### src/rtl/memory_port_arbiter.sv
// Three-way round-robin arbiter for the single-port cell memory: one requester at a time
// owns the memory port for OP_CYCLES cycles, then gets a one-cycle completion pulse.
module memory_port_arbiter #(
  parameter int OP_CYCLES = 4,
  parameter int ADDR_W    = 6
) (
  input  logic              clk,
  input  logic              rst,
  input  logic [2:0]        i_req,
  input  logic [1:0]        i_op0,
  input  logic [1:0]        i_op1,
  input  logic [1:0]        i_op2,
  input  logic [ADDR_W-1:0] i_addr0,
  input  logic [ADDR_W-1:0] i_addr1,
  input  logic [ADDR_W-1:0] i_addr2,
  input  logic [2:0]        i_wdata,
  output logic [2:0]        o_grant,
  output logic [2:0]        o_done,
  output logic              o_rdata,
  output logic [1:0]        o_mem_operation,
  output logic [ADDR_W-1:0] o_mem_address,
  output logic              o_mem_wdata,
  input  logic              i_mem_rdata,
  output logic              o_busy
);

  localparam int                 CNT_W    = $clog2(OP_CYCLES) + 1;
  localparam logic [CNT_W-1:0]   CNT_LAST = CNT_W'(OP_CYCLES - 1);
  localparam logic [CNT_W-1:0]   CNT_ONE  = CNT_W'(1);
  localparam logic [1:0]         OP_IDLE  = 2'b10;

  typedef enum logic [1:0] {
    S_IDLE   = 2'b00,
    S_ACTIVE = 2'b01,
    S_DONE   = 2'b10
  } state_t;

  state_t              state_q;
  logic [2:0]          grant_q;
  logic [2:0]          done_q;
  logic                rdata_q;
  logic                busy_q;
  logic [1:0]          mem_op_q;
  logic [ADDR_W-1:0]   mem_addr_q;
  logic                mem_wdata_q;
  logic [CNT_W-1:0]    cnt_q;
  logic [1:0]          owner_q;
  logic [1:0]          last_q;

  logic [1:0]          pri0_d;
  logic [1:0]          pri1_d;
  logic [1:0]          pri2_d;
  logic [1:0]          sel_idx_d;
  logic [2:0]          sel_grant_d;
  logic [1:0]          sel_op_d;
  logic [ADDR_W-1:0]   sel_addr_d;
  logic                sel_wdata_d;

  function automatic logic [1:0] rr_next(input logic [1:0] idx);
    logic [1:0] nxt;
    case (idx)
      2'd0:    nxt = 2'd1;
      2'd1:    nxt = 2'd2;
      default: nxt = 2'd0;
    endcase
    return nxt;
  endfunction

  // Round-robin pick, searching from one past the last requester served
  always_comb begin
    pri0_d = rr_next(last_q);
    pri1_d = rr_next(pri0_d);
    pri2_d = rr_next(pri1_d);
    if (i_req[pri0_d]) begin
      sel_idx_d = pri0_d;
    end else if (i_req[pri1_d]) begin
      sel_idx_d = pri1_d;
    end else if (i_req[pri2_d]) begin
      sel_idx_d = pri2_d;
    end else begin
      sel_idx_d = pri0_d;
    end
  end

  // Operand mux for the selected requester
  always_comb begin
    sel_grant_d = 3'b000;
    sel_op_d    = OP_IDLE;
    sel_addr_d  = {ADDR_W{1'b0}};
    sel_wdata_d = 1'b0;
    case (sel_idx_d)
      2'd0: begin
        sel_grant_d = 3'b001;
        sel_op_d    = i_op0;
        sel_addr_d  = i_addr0;
        sel_wdata_d = i_wdata[0];
      end
      2'd1: begin
        sel_grant_d = 3'b010;
        sel_op_d    = i_op1;
        sel_addr_d  = i_addr1;
        sel_wdata_d = i_wdata[1];
      end
      2'd2: begin
        sel_grant_d = 3'b100;
        sel_op_d    = i_op2;
        sel_addr_d  = i_addr2;
        sel_wdata_d = i_wdata[2];
      end
      default: begin
        sel_grant_d = 3'b000;
        sel_op_d    = OP_IDLE;
        sel_addr_d  = {ADDR_W{1'b0}};
        sel_wdata_d = 1'b0;
      end
    endcase
  end

  // Grant FSM; the memory-port registers double as the latched request
  always_ff @(posedge clk) begin
    if (rst) begin
      state_q     <= S_IDLE;
      grant_q     <= 3'b000;
      done_q      <= 3'b000;
      rdata_q     <= 1'b0;
      busy_q      <= 1'b0;
      mem_op_q    <= OP_IDLE;
      mem_addr_q  <= {ADDR_W{1'b0}};
      mem_wdata_q <= 1'b0;
      cnt_q       <= {CNT_W{1'b0}};
      owner_q     <= 2'd0;
      last_q      <= 2'd2;
    end else begin
      case (state_q)
        S_IDLE: begin
          done_q <= 3'b000;
          if (|i_req) begin
            state_q     <= S_ACTIVE;
            grant_q     <= sel_grant_d;
            owner_q     <= sel_idx_d;
            busy_q      <= 1'b1;
            mem_op_q    <= sel_op_d;
            mem_addr_q  <= sel_addr_d;
            mem_wdata_q <= sel_wdata_d;
            cnt_q       <= {CNT_W{1'b0}};
          end else begin
            state_q <= S_IDLE;
            busy_q  <= 1'b0;
          end
        end
        S_ACTIVE: begin
          cnt_q <= cnt_q + CNT_ONE;
          if (cnt_q == CNT_LAST) begin
            state_q     <= S_DONE;
            rdata_q     <= i_mem_rdata;
            done_q      <= grant_q;
            grant_q     <= 3'b000;
            mem_op_q    <= OP_IDLE;
            mem_addr_q  <= {ADDR_W{1'b0}};
            mem_wdata_q <= 1'b0;
          end else begin
            state_q <= S_ACTIVE;
          end
        end
        S_DONE: begin
          state_q <= S_IDLE;
          done_q  <= 3'b000;
          busy_q  <= 1'b0;
          last_q  <= owner_q;
        end
        default: begin
          state_q     <= S_IDLE;
          grant_q     <= 3'b000;
          done_q      <= 3'b000;
          busy_q      <= 1'b0;
          mem_op_q    <= OP_IDLE;
          mem_addr_q  <= {ADDR_W{1'b0}};
          mem_wdata_q <= 1'b0;
          cnt_q       <= {CNT_W{1'b0}};
        end
      endcase
    end
  end

  assign o_grant         = grant_q;
  assign o_done          = done_q;
  assign o_rdata         = rdata_q;
  assign o_busy          = busy_q;
  assign o_mem_operation = mem_op_q;
  assign o_mem_address   = mem_addr_q;
  assign o_mem_wdata     = mem_wdata_q;

endmodule

### config.mk
export PLATFORM = asap7
export DESIGN_NAME = memory_port_arbiter
export DESIGN_NICKNAME = d
export VERILOG_FILES = /design/src/rtl/memory_port_arbiter.sv
export SDC_FILE = /design/constraint.sdc
export NUM_CORES = 1
export LEC_CHECK = 0
export BUFFER_PORTS_ARGS = -buffer_cell BUFx2_ASAP7_75t_R
export CAP_MARGIN = 40
export CORE_MARGIN = 0.75
export CORE_UTILIZATION = 56
export CORNER = WC
export DETAILED_ROUTE_END_ITERATION = 8
export GPL_ROUTABILITY_DRIVEN = 0
export GPL_TIMING_DRIVEN = 0
export HOLD_SLACK_MARGIN = 15.0
export MAX_ROUTING_LAYER = M5
export PLACE_DENSITY = 0.92
export SETUP_SLACK_MARGIN = 5.0
export SKIP_LAST_GASP = 1
export SLEW_MARGIN = 40
export SYNTH_ARGS = -nofsm -noshare
export SYNTH_HDL_FRONTEND = slang
export SYNTH_SLANG_ARGS = --single-unit
### constraint.sdc
# times in ps, capacitances in fF
create_clock -name clk -period 1050 [get_ports clk]
set_input_delay 262.5 -clock clk [delete_from_list [all_inputs] [get_ports clk]]
set_output_delay 262.5 -clock clk [all_outputs]
set_load 0.5 [all_outputs]
==> results.sh, run 1 <==
export IMPL_status="complete, no violations"
export IMPL_avgSynthCellArea_um2=0.1255
export IMPL_hold_class="reg -> reg"
export IMPL_vias=1652
export IMPL_viasPerCell=6.403
export IMPL_ys_warn_count=1
export IMPL_grt_max_degree=15
export IMPL_drv_slew=0
export IMPL_yosysTopAreaCell="DFFHQNx1"
export IMPL_p_leak_nw=295.4
export IMPL_nFillCells=209
export IMPL_post_route_min_period_ps=504.6
export IMPL_async_flop_share_pct=0
export IMPL_cts_root_buf="BUFx2"
export IMPL_drt_wl_total_um=399
export IMPL_dp_hpwl_um=313.7
export IMPL_r2r_worst_path_cells=6
export IMPL_yosys_register_bits=26
export IMPL_rsz0062_at_grt="no"
export IMPL_finalSetupViolations=0
export IMPL_numClockSinks=26
export IMPL_fin_nets=248
export IMPL_drive_above_1_share_pct=41.12
export IMPL_detail_route_antenna_nets=0
export IMPL_syn_nets=195
export IMPL_cts_resized=0
export IMPL_ys_seq_area_share_pct=37.30
export IMPL_portBuffers=48
export IMPL_grt_pass1_wl_um=669
export IMPL_synth_common_cells="26 x DFFHQNx1, 25 x INVx1, 16 x AND3x1"
export IMPL_worstHoldStart="o_done[1]$_SDFFE_PP0P_"
export IMPL_synth_cell_types=22
export IMPL_antenna_cells=0
export IMPL_syn_area_um2=20.33
export IMPL_synth_cells=162
export IMPL_cp_top_family="simple AND/OR/NAND/NOR gates"
export IMPL_io_pins=50
export IMPL_power_w=0.00004773
export IMPL_path_buf_inv=2
export IMPL_max_slew_margin_pct=67.93
export IMPL_crit_type="in -> reg"
export IMPL_ir_worst_vdd_mv=0.7149
export IMPL_die_h_um=7.524
export IMPL_grtUsageTotal_pct=11.82
export IMPL_slowest_stage="OA31x2"
export IMPL_required_ps=1104
export IMPL_maxCapViolations=0
export IMPL_synth_most_common_cell="DFFHQNx1"
export IMPL_path_cells="BUFx2 > OA31x2 > AND2x2 > BUFx2 > AND4x1 > AO221x1"
export IMPL_drtIter0Drc=49
export IMPL_grt_ovfl_total=0
export IMPL_r2r_slack_ps=641
export IMPL_r2r_end="o_mem_address[4]$_SDFFE_PP0P_"
export IMPL_synth_area_top_cells="DFFHQNx1 37%, AO32x1 7.5%, AND3x1 6.9%, INVx1 5.4%, AO221x1 5.0%"
export IMPL_numCtsBuffers=3
export IMPL_cts_max_level=1
export IMPL_rr_startpoint="state_q[1]$_SDFF_PP0_"
export IMPL_tightest_slew_ps=102.6
export IMPL_ys_flop_type="DFFHQNx1"
export IMPL_cp_common_cell="BUFx2"
export IMPL_clk_pin_slew_worst_paths_ps=67
export IMPL_clk_latency_ps=75
export IMPL_tritoncts="built"
export IMPL_synth_top_area_share_pct=37.30
export IMPL_std_cell_rows=22
export IMPL_initial_utilization_pct=57.09
export IMPL_first_global_vias=1648
export IMPL_holdPathEnd="o_done[1]$_SDFFE_PP0P_"
export IMPL_timing_fmax_mhz=1982
export IMPL_cp_start_kind="input pin"
export IMPL_final_util_pct=71.46
export IMPL_drc=0
export IMPL_finalCritPeriodShare_pct=48.05
export IMPL_post_cts_setup_buffer_count=0
export IMPL_whs_path_depth=1
export IMPL_die_area_um2=56.61
export IMPL_arrival_ps=558
export IMPL_critPathMaxFanout=10
export IMPL_dp_slack_ps=463.7
export IMPL_dieWidth_um=7.524
export IMPL_ctsLongestPathBuffers=2
export IMPL_core_um2=35.60
export IMPL_endpoint_kind="flip-flop"
export IMPL_wire_per_inst_um=1.547
export IMPL_firstDrtPassIters=3
export IMPL_p_per_area_mw_per_mm2=1876
export IMPL_final_setup_tns_ps=0
export IMPL_cp_slowest_stage_delay_ps=67
export IMPL_finClkSkew_ps=6.798
export IMPL_holdBufCountCts=0
export IMPL_layout_setup_ws_ps=545.4
export IMPL_area_growth_pct=25.18
export IMPL_hold_violations=0
report_power, final:
group	switching, W	total, W	internal [W]
Combinational	0.00000538	0.0000118	0.00000615
Clock	0.00000674	0.0000104	0.00000366
Sequential	0.000000653	0.0000256	0.0000248
area by class of cell:
| type | instances | area (µm²) | share of cell area [%] |
|---|---|---|---|
| plain buffers | 12 | 0.9477 | 3.725 |
| clock buffers | 4 | 0.3353 | 1.318 |
| inverters | 25 | 1.094 | 4.298 |
| multi-input cells | 99 | 10.70 | 42.06 |
| flip-flops and latches | 26 | 7.582 | 29.80 |
| well taps | 44 | 1.283 | 5.043 |
| repair buffers | 48 | 3.499 | 13.75 |
layout by cell type (no fill, tap or decap):
master / instances
BUFx2: 62
DFFHQNx1: 26
INVx1: 25
AND3x1: 16
AO32x1: 13
NAND2x1: 8
NOR2x1: 8
AND2x2: 8
AO221x1: 7
OA211x2: 6
AO21x1: 6
AND4x1: 6
OA21x2: 5
AOI211x1: 5
OR3x1: 3
OA31x2: 2
OR2x2: 2
OR2x6: 1
OAI21x1: 1
BUFx6f: 1
AOI21x1: 1
NAND3x1: 1
BUFx4f: 1
stage by stage:
stage	hold WS, ps	instances	cell area, µm²
2_1_floorplan	82.21	162	20.32
3_3_place_gp	85.97	254	25.11
3_5_place_dp	84.97	254	25.11
4_1_cts	84.30	258	25.44
5_1_grt	87.20	258	25.44
6_report	83.63	258	25.44
state kept, by name, summed over array words and instances, names as in the netlist:
| register | flops |
|---|---|
| owner_q | 2 |
| o_mem_address | 6 |
| o_grant | 3 |
| o_mem_operation | 2 |
| o_busy | 1 |
| o_done | 3 |
| state_q | 2 |
| last_q | 2 |
| cnt_q | 3 |
| o_rdata | 1 |
| o_mem_wdata | 1 |
routing by layer:
| metal | vias to the layer above | share of wire (%) | global-route usage (%) | routed length (µm) |
|---|---|---|---|---|
| M2 | 833 | 37 | 19.56 | 148 |
| M1 | 683 | - | - | - |
| M3 | 98 | 46 | 17.82 | 184 |
| M7 | - | 0 | - | 0 |
| M4 | 38 | 8.5 | 2.118 | 34 |
| M5 | 0 | 7.8 | 4.869 | 31 |
| M6 | 0 | 0 | - | 0 |
logic make-up after synthesis:
family	share of synthesized area, %
and+or+nand+nor	24.03
AOI/OAI and AO/OA	28.62
buffers and inverters	10.04
DFF	37.30
worst register-to-register path, stage delays in order (launching register included):
cell and delay, ps:
DFFHQNx1 115, OA31x2 80, OR2x6 51, OAI21x1 21, BUFx6f 42, AO32x1 39, AO221x1 41
how the worst max path moves through the flow:
stage               cells after the start                       endpoint     start  slack, ps
finish                                  6  o_mem_address[2]$_SDFFE_PP0P_  i_req[0]        545
global route                            6  o_mem_address[2]$_SDFFE_PP0P_  i_req[0]        538
CTS                                     6  o_mem_address[2]$_SDFFE_PP0P_  i_req[0]        549
detailed placement                      6  o_mem_address[2]$_SDFFE_PP0P_  i_req[0]        464
global placement                        6  o_mem_address[2]$_SDFFE_PP0P_  i_req[0]        465
floorplan                               6  o_mem_address[3]$_SDFFE_PP0P_  i_req[2]        532
No activity file was read; power rests on OpenSTA's default activity.
==> run 2: changes to the inputs <==
--- a/config.mk
+++ b/config.mk
@@ -8,14 +8,14 @@
 export BUFFER_PORTS_ARGS = -buffer_cell BUFx2_ASAP7_75t_R
 export CAP_MARGIN = 40
 export CORE_MARGIN = 0.75
-export CORE_UTILIZATION = 56
+export CORE_UTILIZATION = 52
 export CORNER = WC
 export DETAILED_ROUTE_END_ITERATION = 8
 export GPL_ROUTABILITY_DRIVEN = 0
 export GPL_TIMING_DRIVEN = 0
 export HOLD_SLACK_MARGIN = 15.0
 export MAX_ROUTING_LAYER = M5
-export PLACE_DENSITY = 0.92
+export PLACE_DENSITY = 0.87
 export SETUP_SLACK_MARGIN = 5.0
 export SKIP_LAST_GASP = 1
 export SLEW_MARGIN = 40
==> constraint.sdc (replaced) <==
# times in ps, capacitances in fF
create_clock -name clk -period 470 [get_ports clk]
set_input_delay 117.5 -clock clk [delete_from_list [all_inputs] [get_ports clk]]
set_output_delay 117.5 -clock clk [all_outputs]
set_load 0.5 [all_outputs]
==> run 2 against run 1 <==
Effect of this change: non-clock buffer count unchanged; wire length increased by 5.5%; first-iteration DRC count decreased by 31%; core utilization decreased by 2.6 points; total power increased by 120%; critical path depth unchanged; critical endpoint is now o_mem_address[4]$_SDFFE_PP0P_.
==> results.sh, run 2 (synthesis results as in run 1) <==
export IMPL_holdBufCountCts=0
export IMPL_arrival_ps=467
export IMPL_finClkSkew_ps=7.365
export IMPL_path_cells="OA31x2 > OR2x6 > OAI21x1 > BUFx6f > AO32x1 > AO221x1"
export IMPL_fin_nets=248
export IMPL_p_leak_nw=294.6
export IMPL_startpoint="state_q[1]$_SDFF_PP0_"
export IMPL_vias=1710
export IMPL_cp_top_family="compound AO/OA/AOI/OAI gates"
export IMPL_numClockSinks=26
export IMPL_p_sw_w=0.00002915
export IMPL_die_area_um2=60.08
export IMPL_numCtsBuffers=3
export IMPL_layout_common_cells="62 x BUFx2, 26 x DFFHQNx1, 25 x INVx1"
export IMPL_finalCritPeriodShare_pct=87.49
export IMPL_slowest_stage="DFFHQNx1"
export IMPL_p_comb_share_pct=24.9
export IMPL_detail_route_antenna_nets=0
export IMPL_drv_slew=0
export IMPL_die_h_um=7.751
export IMPL_hold_class="in -> reg"
export IMPL_final_util_pct=68.85
export IMPL_grt_pass1_wl_um=690
export IMPL_switching_share_pct=27.84
export IMPL_post_cts_setup_buffer_count=0
export IMPL_status="complete, no violations"
export IMPL_cts_root_buf="BUFx2"
export IMPL_layout_setup_ws_ps=58.78
export IMPL_final_setup_tns_ps=0
export IMPL_cts_resized=0
export IMPL_rsz0062_at_grt="no"
export IMPL_pwr_share_clk_pct=20.6
export IMPL_dp_slack_ps=27.06
export IMPL_area_growth_pct=24.96
export IMPL_nFillCells=202
export IMPL_max_slew_margin_pct=69.15
export IMPL_cp_start_kind="flip-flop"
export IMPL_ctsLongestPathBuffers=2
export IMPL_antenna_cells=0
export IMPL_dp_hpwl_um=338.3
export IMPL_cp_slowest_stage_delay_ps=117
export IMPL_crit_type="reg -> reg"
export IMPL_pwr_share_seq_pct=54.5
export IMPL_io_pins=50
export IMPL_initial_utilization_pct=55.10
export IMPL_tightest_slew_ps=98.73
export IMPL_clk_pin_slew_worst_paths_ps=68
export IMPL_maxCapViolations=0
export IMPL_worstHoldStart="rst"
export IMPL_finalSetupViolations=0
export IMPL_portBuffers=48
export IMPL_first_global_vias=1659
export IMPL_drive_above_1_share_pct=41.12
export IMPL_rr_startpoint="state_q[1]$_SDFF_PP0_"
export IMPL_viasPerCell=6.628
export IMPL_grt_max_degree=16
export IMPL_clk_latency_ps=75
export IMPL_final_common_cell="BUFx2"
export IMPL_timing_fmax_mhz=2432
export IMPL_firstDrtPassIters=2
export IMPL_drc=0
export IMPL_hold_violations=0
export IMPL_p_int_w=0.00007525
export IMPL_grtUsageTotal_pct=11.89
export IMPL_cts_max_level=1
export IMPL_critPathMaxFanout=10
export IMPL_drtIter0Drc=34
export IMPL_path_buf_inv=1
export IMPL_endpoint_kind="flip-flop"
export IMPL_p_per_area_mw_per_mm2=4122
export IMPL_grt_ovfl_total=0
export IMPL_core_um2=36.89
export IMPL_std_cell_rows=22
export IMPL_tritoncts="built"
export IMPL_power_w=0.0001047
export IMPL_largest_reg_flops=6
export IMPL_post_route_min_period_ps=411.2
export IMPL_required_ps=526
export IMPL_dieWidth_um=7.751
export IMPL_wire_per_inst_um=1.632
export IMPL_drt_wl_total_um=421
export IMPL_ir_worst_vdd_mv=1.723
## run 2: final cells by class
cell class	instances	area, µm²	share of cell area (%)
inverter	25	1.094	4.305
timing repair buffer	48	3.499	13.78
multi-input combinational	99	10.70	42.14
clock buffer	3	0.2187	0.8611
buffer	12	0.9477	3.731
tap	44	1.283	5.052
sequential	26	7.582	29.85
clock inverter	1	0.07290	0.2870
## run 2: final timing paths
check	cells past startpoint	slack, ps	endpoint
max	6	59	o_mem_address[4]$_SDFFE_PP0P_
min	2	65	cnt_q[1]$_SDFFE_PP0P_
max reg2reg	6	59	o_mem_address[4]$_SDFFE_PP0P_
min reg2reg	1	84	o_done[0]$_SDFFE_PP0P_
## run 2: power groups by stage
stage | registers, W | logic (W) | clock network (W)
6_report | 0.0000571 | 0.0000260 | 0.0000216
5_1_grt | 0.0000574 | 0.0000275 | 0.0000234
4_1_cts | 0.0000571 | 0.0000260 | 0.0000218
3_5_place_dp | 0.0000592 | 0.0000259 | 0
3_3_place_gp | 0.0000592 | 0.0000255 | 0
2_1_floorplan | 0.0000590 | 0.0000176 | 0
## run 2: worst register-to-register path: cells and delay by family (launching register included)
kind | cells | stage delay, ps
AOI/OAI and AO/OA | 4 | 181
buffers and inverters | 1 | 42
DFF | 1 | 117
and+or+nand+nor | 1 | 51
## run 2: through the flow
stage	hold WS, ps	cells	area [µm²]
2_1_floorplan	82.21	162	20.32
3_3_place_gp	85.40	254	25.11
3_5_place_dp	87.06	254	25.11
4_1_cts	63.98	258	25.40
5_1_grt	58.83	258	25.40
6_report	65.41	258	25.40
## run 2: layer usage
metal  GRT usage, %  vias to the layer above  routed length, µm  part of all wire [%]
M5            3.158                        0                 20                   4.8
M3            19.28                      134                203                    48
M7                -                        -                  0                     0
M2            19.04                      871                149                    35
M1                -                      683                  -                     -
M6                -                        0                  0                     0
M4            2.633                       22                 48                    11
==> run 3: changes to the inputs <==
--- a/config.mk
+++ b/config.mk
@@ -7,7 +7,7 @@
 export LEC_CHECK = 0
 export BUFFER_PORTS_ARGS = -buffer_cell BUFx2_ASAP7_75t_R
 export CAP_MARGIN = 40
-export CORE_MARGIN = 0.75
+export CORE_MARGIN = 1.2
 export CORE_UTILIZATION = 52
 export CORNER = WC
 export DETAILED_ROUTE_END_ITERATION = 8
==> constraint.sdc (replaced) <==
# times in ps, capacitances in fF
create_clock -name clk -period 430 [get_ports clk]
set_input_delay 107.5 -clock clk [delete_from_list [all_inputs] [get_ports clk]]
set_output_delay 107.5 -clock clk [all_outputs]
set_load 0.5 [all_outputs]
==> run 3 against run 2 <==
Effect of this change: sequential share of layout area shrank 0.14 points; sequential power grew 9.3%; worst setup slack lost 35 ps; final cell count grew 0.39%; total power grew 11%; clock-buffer cell count grew 1; global-route usage shrank 2.0 points; die area grew 25%; wire length grew 7.4%; critical endpoint is now o_mem_address[3]$_SDFFE_PP0P_.
==> results.sh, run 3 (synthesis results as in run 1) <==
export IMPL_status="complete, no violations"
export IMPL_numCtsBuffers=3
export IMPL_crit_type="reg -> reg"
export IMPL_cp_top_family="compound AO/OA/AOI/OAI gates"
export IMPL_final_common_cell="BUFx2"
export IMPL_cts_max_level=1
export IMPL_finalSetupViolations=0
export IMPL_fin_area_um2=25.52
export IMPL_post_route_min_period_ps=405.8
export IMPL_numClockSinks=26
export IMPL_tritoncts="built"
export IMPL_place_area_um2=25.11
export IMPL_portBuffers=48
export IMPL_dp_hpwl_um=368.9
export IMPL_tightest_slew_ps=101.2
export IMPL_pwr_share_seq_pct=53.6
export IMPL_multi_input_area_um2=10.70
export IMPL_clk_latency_ps=76
export IMPL_grt_pass1_wl_um=742
export IMPL_ir_worst_vdd_mv=1.687
export IMPL_area_growth_pct=25.54
export IMPL_maxCapViolations=0
export IMPL_std_cell_rows=22
export IMPL_finalCritPeriodShare_pct=94.37
export IMPL_die_h_um=8.651
export IMPL_dieWidth_um=8.651
export IMPL_drt_wl_total_um=452
export IMPL_drtIter0Drc=30
export IMPL_rsz0062_at_grt="no"
export IMPL_regArea_um2=7.582
export IMPL_drive_above_1_share_pct=41.40
export IMPL_drc=0
export IMPL_use_m4_pct=1.838
export IMPL_grt_max_degree=15
export IMPL_die_area_um2=74.84
export IMPL_wire_per_inst_um=1.745
export IMPL_cts_root_buf="BUFx2"
export IMPL_hold_class="in -> reg"
export IMPL_antenna_cells=0
export IMPL_m2_usage_pct=15.27
export IMPL_initial_utilization_pct=55.58
export IMPL_detail_route_antenna_nets=0
export IMPL_core_um2=36.57
export IMPL_clk_pin_slew_worst_paths_ps=67
export IMPL_finClkSkew_ps=7.708
export IMPL_hold_violations=0
export IMPL_slowest_stage="DFFHQNx1"
export IMPL_p_int_w=0.00008464
export IMPL_grtUsageTotal_pct=9.931
export IMPL_drv_slew=0
export IMPL_p_leak_nw=297.0
export IMPL_p_sw_w=0.00003147
export IMPL_viasPerCell=6.699
export IMPL_largest_reg_flops=6
export IMPL_busiest_layer="M3"
export IMPL_nFillCells=206
export IMPL_p_per_area_mw_per_mm2=4562
export IMPL_fin_nets=249
export IMPL_layout_common_cells="63 x BUFx2, 26 x DFFHQNx1, 25 x INVx1"
export IMPL_io_pins=50
export IMPL_critPathMaxFanout=10
export IMPL_endpoint_kind="flip-flop"
export IMPL_p_comb_share_pct=24.5
export IMPL_use_m3_pct=15.95
export IMPL_ctsLongestPathBuffers=2
export IMPL_cp_start_kind="flip-flop"
export IMPL_vias=1735
export IMPL_pwr_share_clk_pct=21.9
export IMPL_firstDrtPassIters=3
export IMPL_required_ps=484
export IMPL_path_cells="OA31x2 > OR2x6 > OAI21x1 > BUFx6f > AO32x1 > AO221x1"
export IMPL_first_global_vias=1677
export IMPL_path_buf_inv=1
export IMPL_switching_share_pct=27.03
export IMPL_grt_ovfl_total=0
export IMPL_max_slew_margin_pct=68.37
export IMPL_final_setup_tns_ps=0
export IMPL_timing_fmax_mhz=2464
export IMPL_arrival_ps=460
export IMPL_cp_slowest_stage_delay_ps=114
## run 3: final cells by class
type | instances | area share, %
buffer | 12 | 3.714
inverter | 25 | 4.286
timing repair buffer | 49 | 14.00
tap | 44 | 5.029
clock buffer | 4 | 1.314
multi-input combinational | 99 | 41.94
sequential | 26 | 29.71
## run 3: stage by stage
stage	power, W	hold WS, ps	instances	util [%]	setup slack (ps)
2_1_floorplan	0.00008372	82.21	162	-	60.65
3_3_place_gp	0.00009267	85.33	254	68.66	2.910
3_5_place_dp	0.00009323	85.15	254	68.66	-1.509
4_1_cts	0.0001168	54.54	258	69.58	21.32
5_1_grt	0.0001205	48.85	259	69.78	9.043
6_report	0.0001164	53.65	259	69.78	24.21
## run 3: repair_timing
item	CTS	global route
setup endpoints to repair	0	1
endpoints found under the hold margin	0	0
hold buffers	0	0
setup buffers	0	1
gates resized for setup	0	0
## run 3: layer usage
metal  vias up  routed length, µm
M1         685                  -
M7           -                  0
M5           0                 31
M2         890                153
M6           0                  0
M4          40                 37
M3         120                229
## run 3: path summary, 6_finish.rpt
| check | from | endpoint | slack (ps) | cells past startpoint |
|---|---|---|---|---|
| max | state_q[1]$_SDFF_PP0_ | o_mem_address[3]$_SDFFE_PP0P_ | 24 | 6 |
| min | rst | cnt_q[1]$_SDFFE_PP0P_ | 54 | 2 |
| max reg2reg | state_q[1]$_SDFF_PP0_ | o_mem_address[3]$_SDFFE_PP0P_ | 24 | 6 |
| min reg2reg | o_done[2]$_SDFFE_PP0P_ | o_done[2]$_SDFFE_PP0P_ | 85 | 1 |
## run 3: power by group through the flow
stage | clock network [W] | logic (W) | registers, W
after floorplan | 0 | 0.0000192 | 0.0000645
after global placement | 0 | 0.0000280 | 0.0000647
after detailed placement | 0 | 0.0000285 | 0.0000648
after CTS | 0.0000258 | 0.0000286 | 0.0000624
after global routing | 0.0000276 | 0.0000302 | 0.0000627
final | 0.0000255 | 0.0000285 | 0.0000624
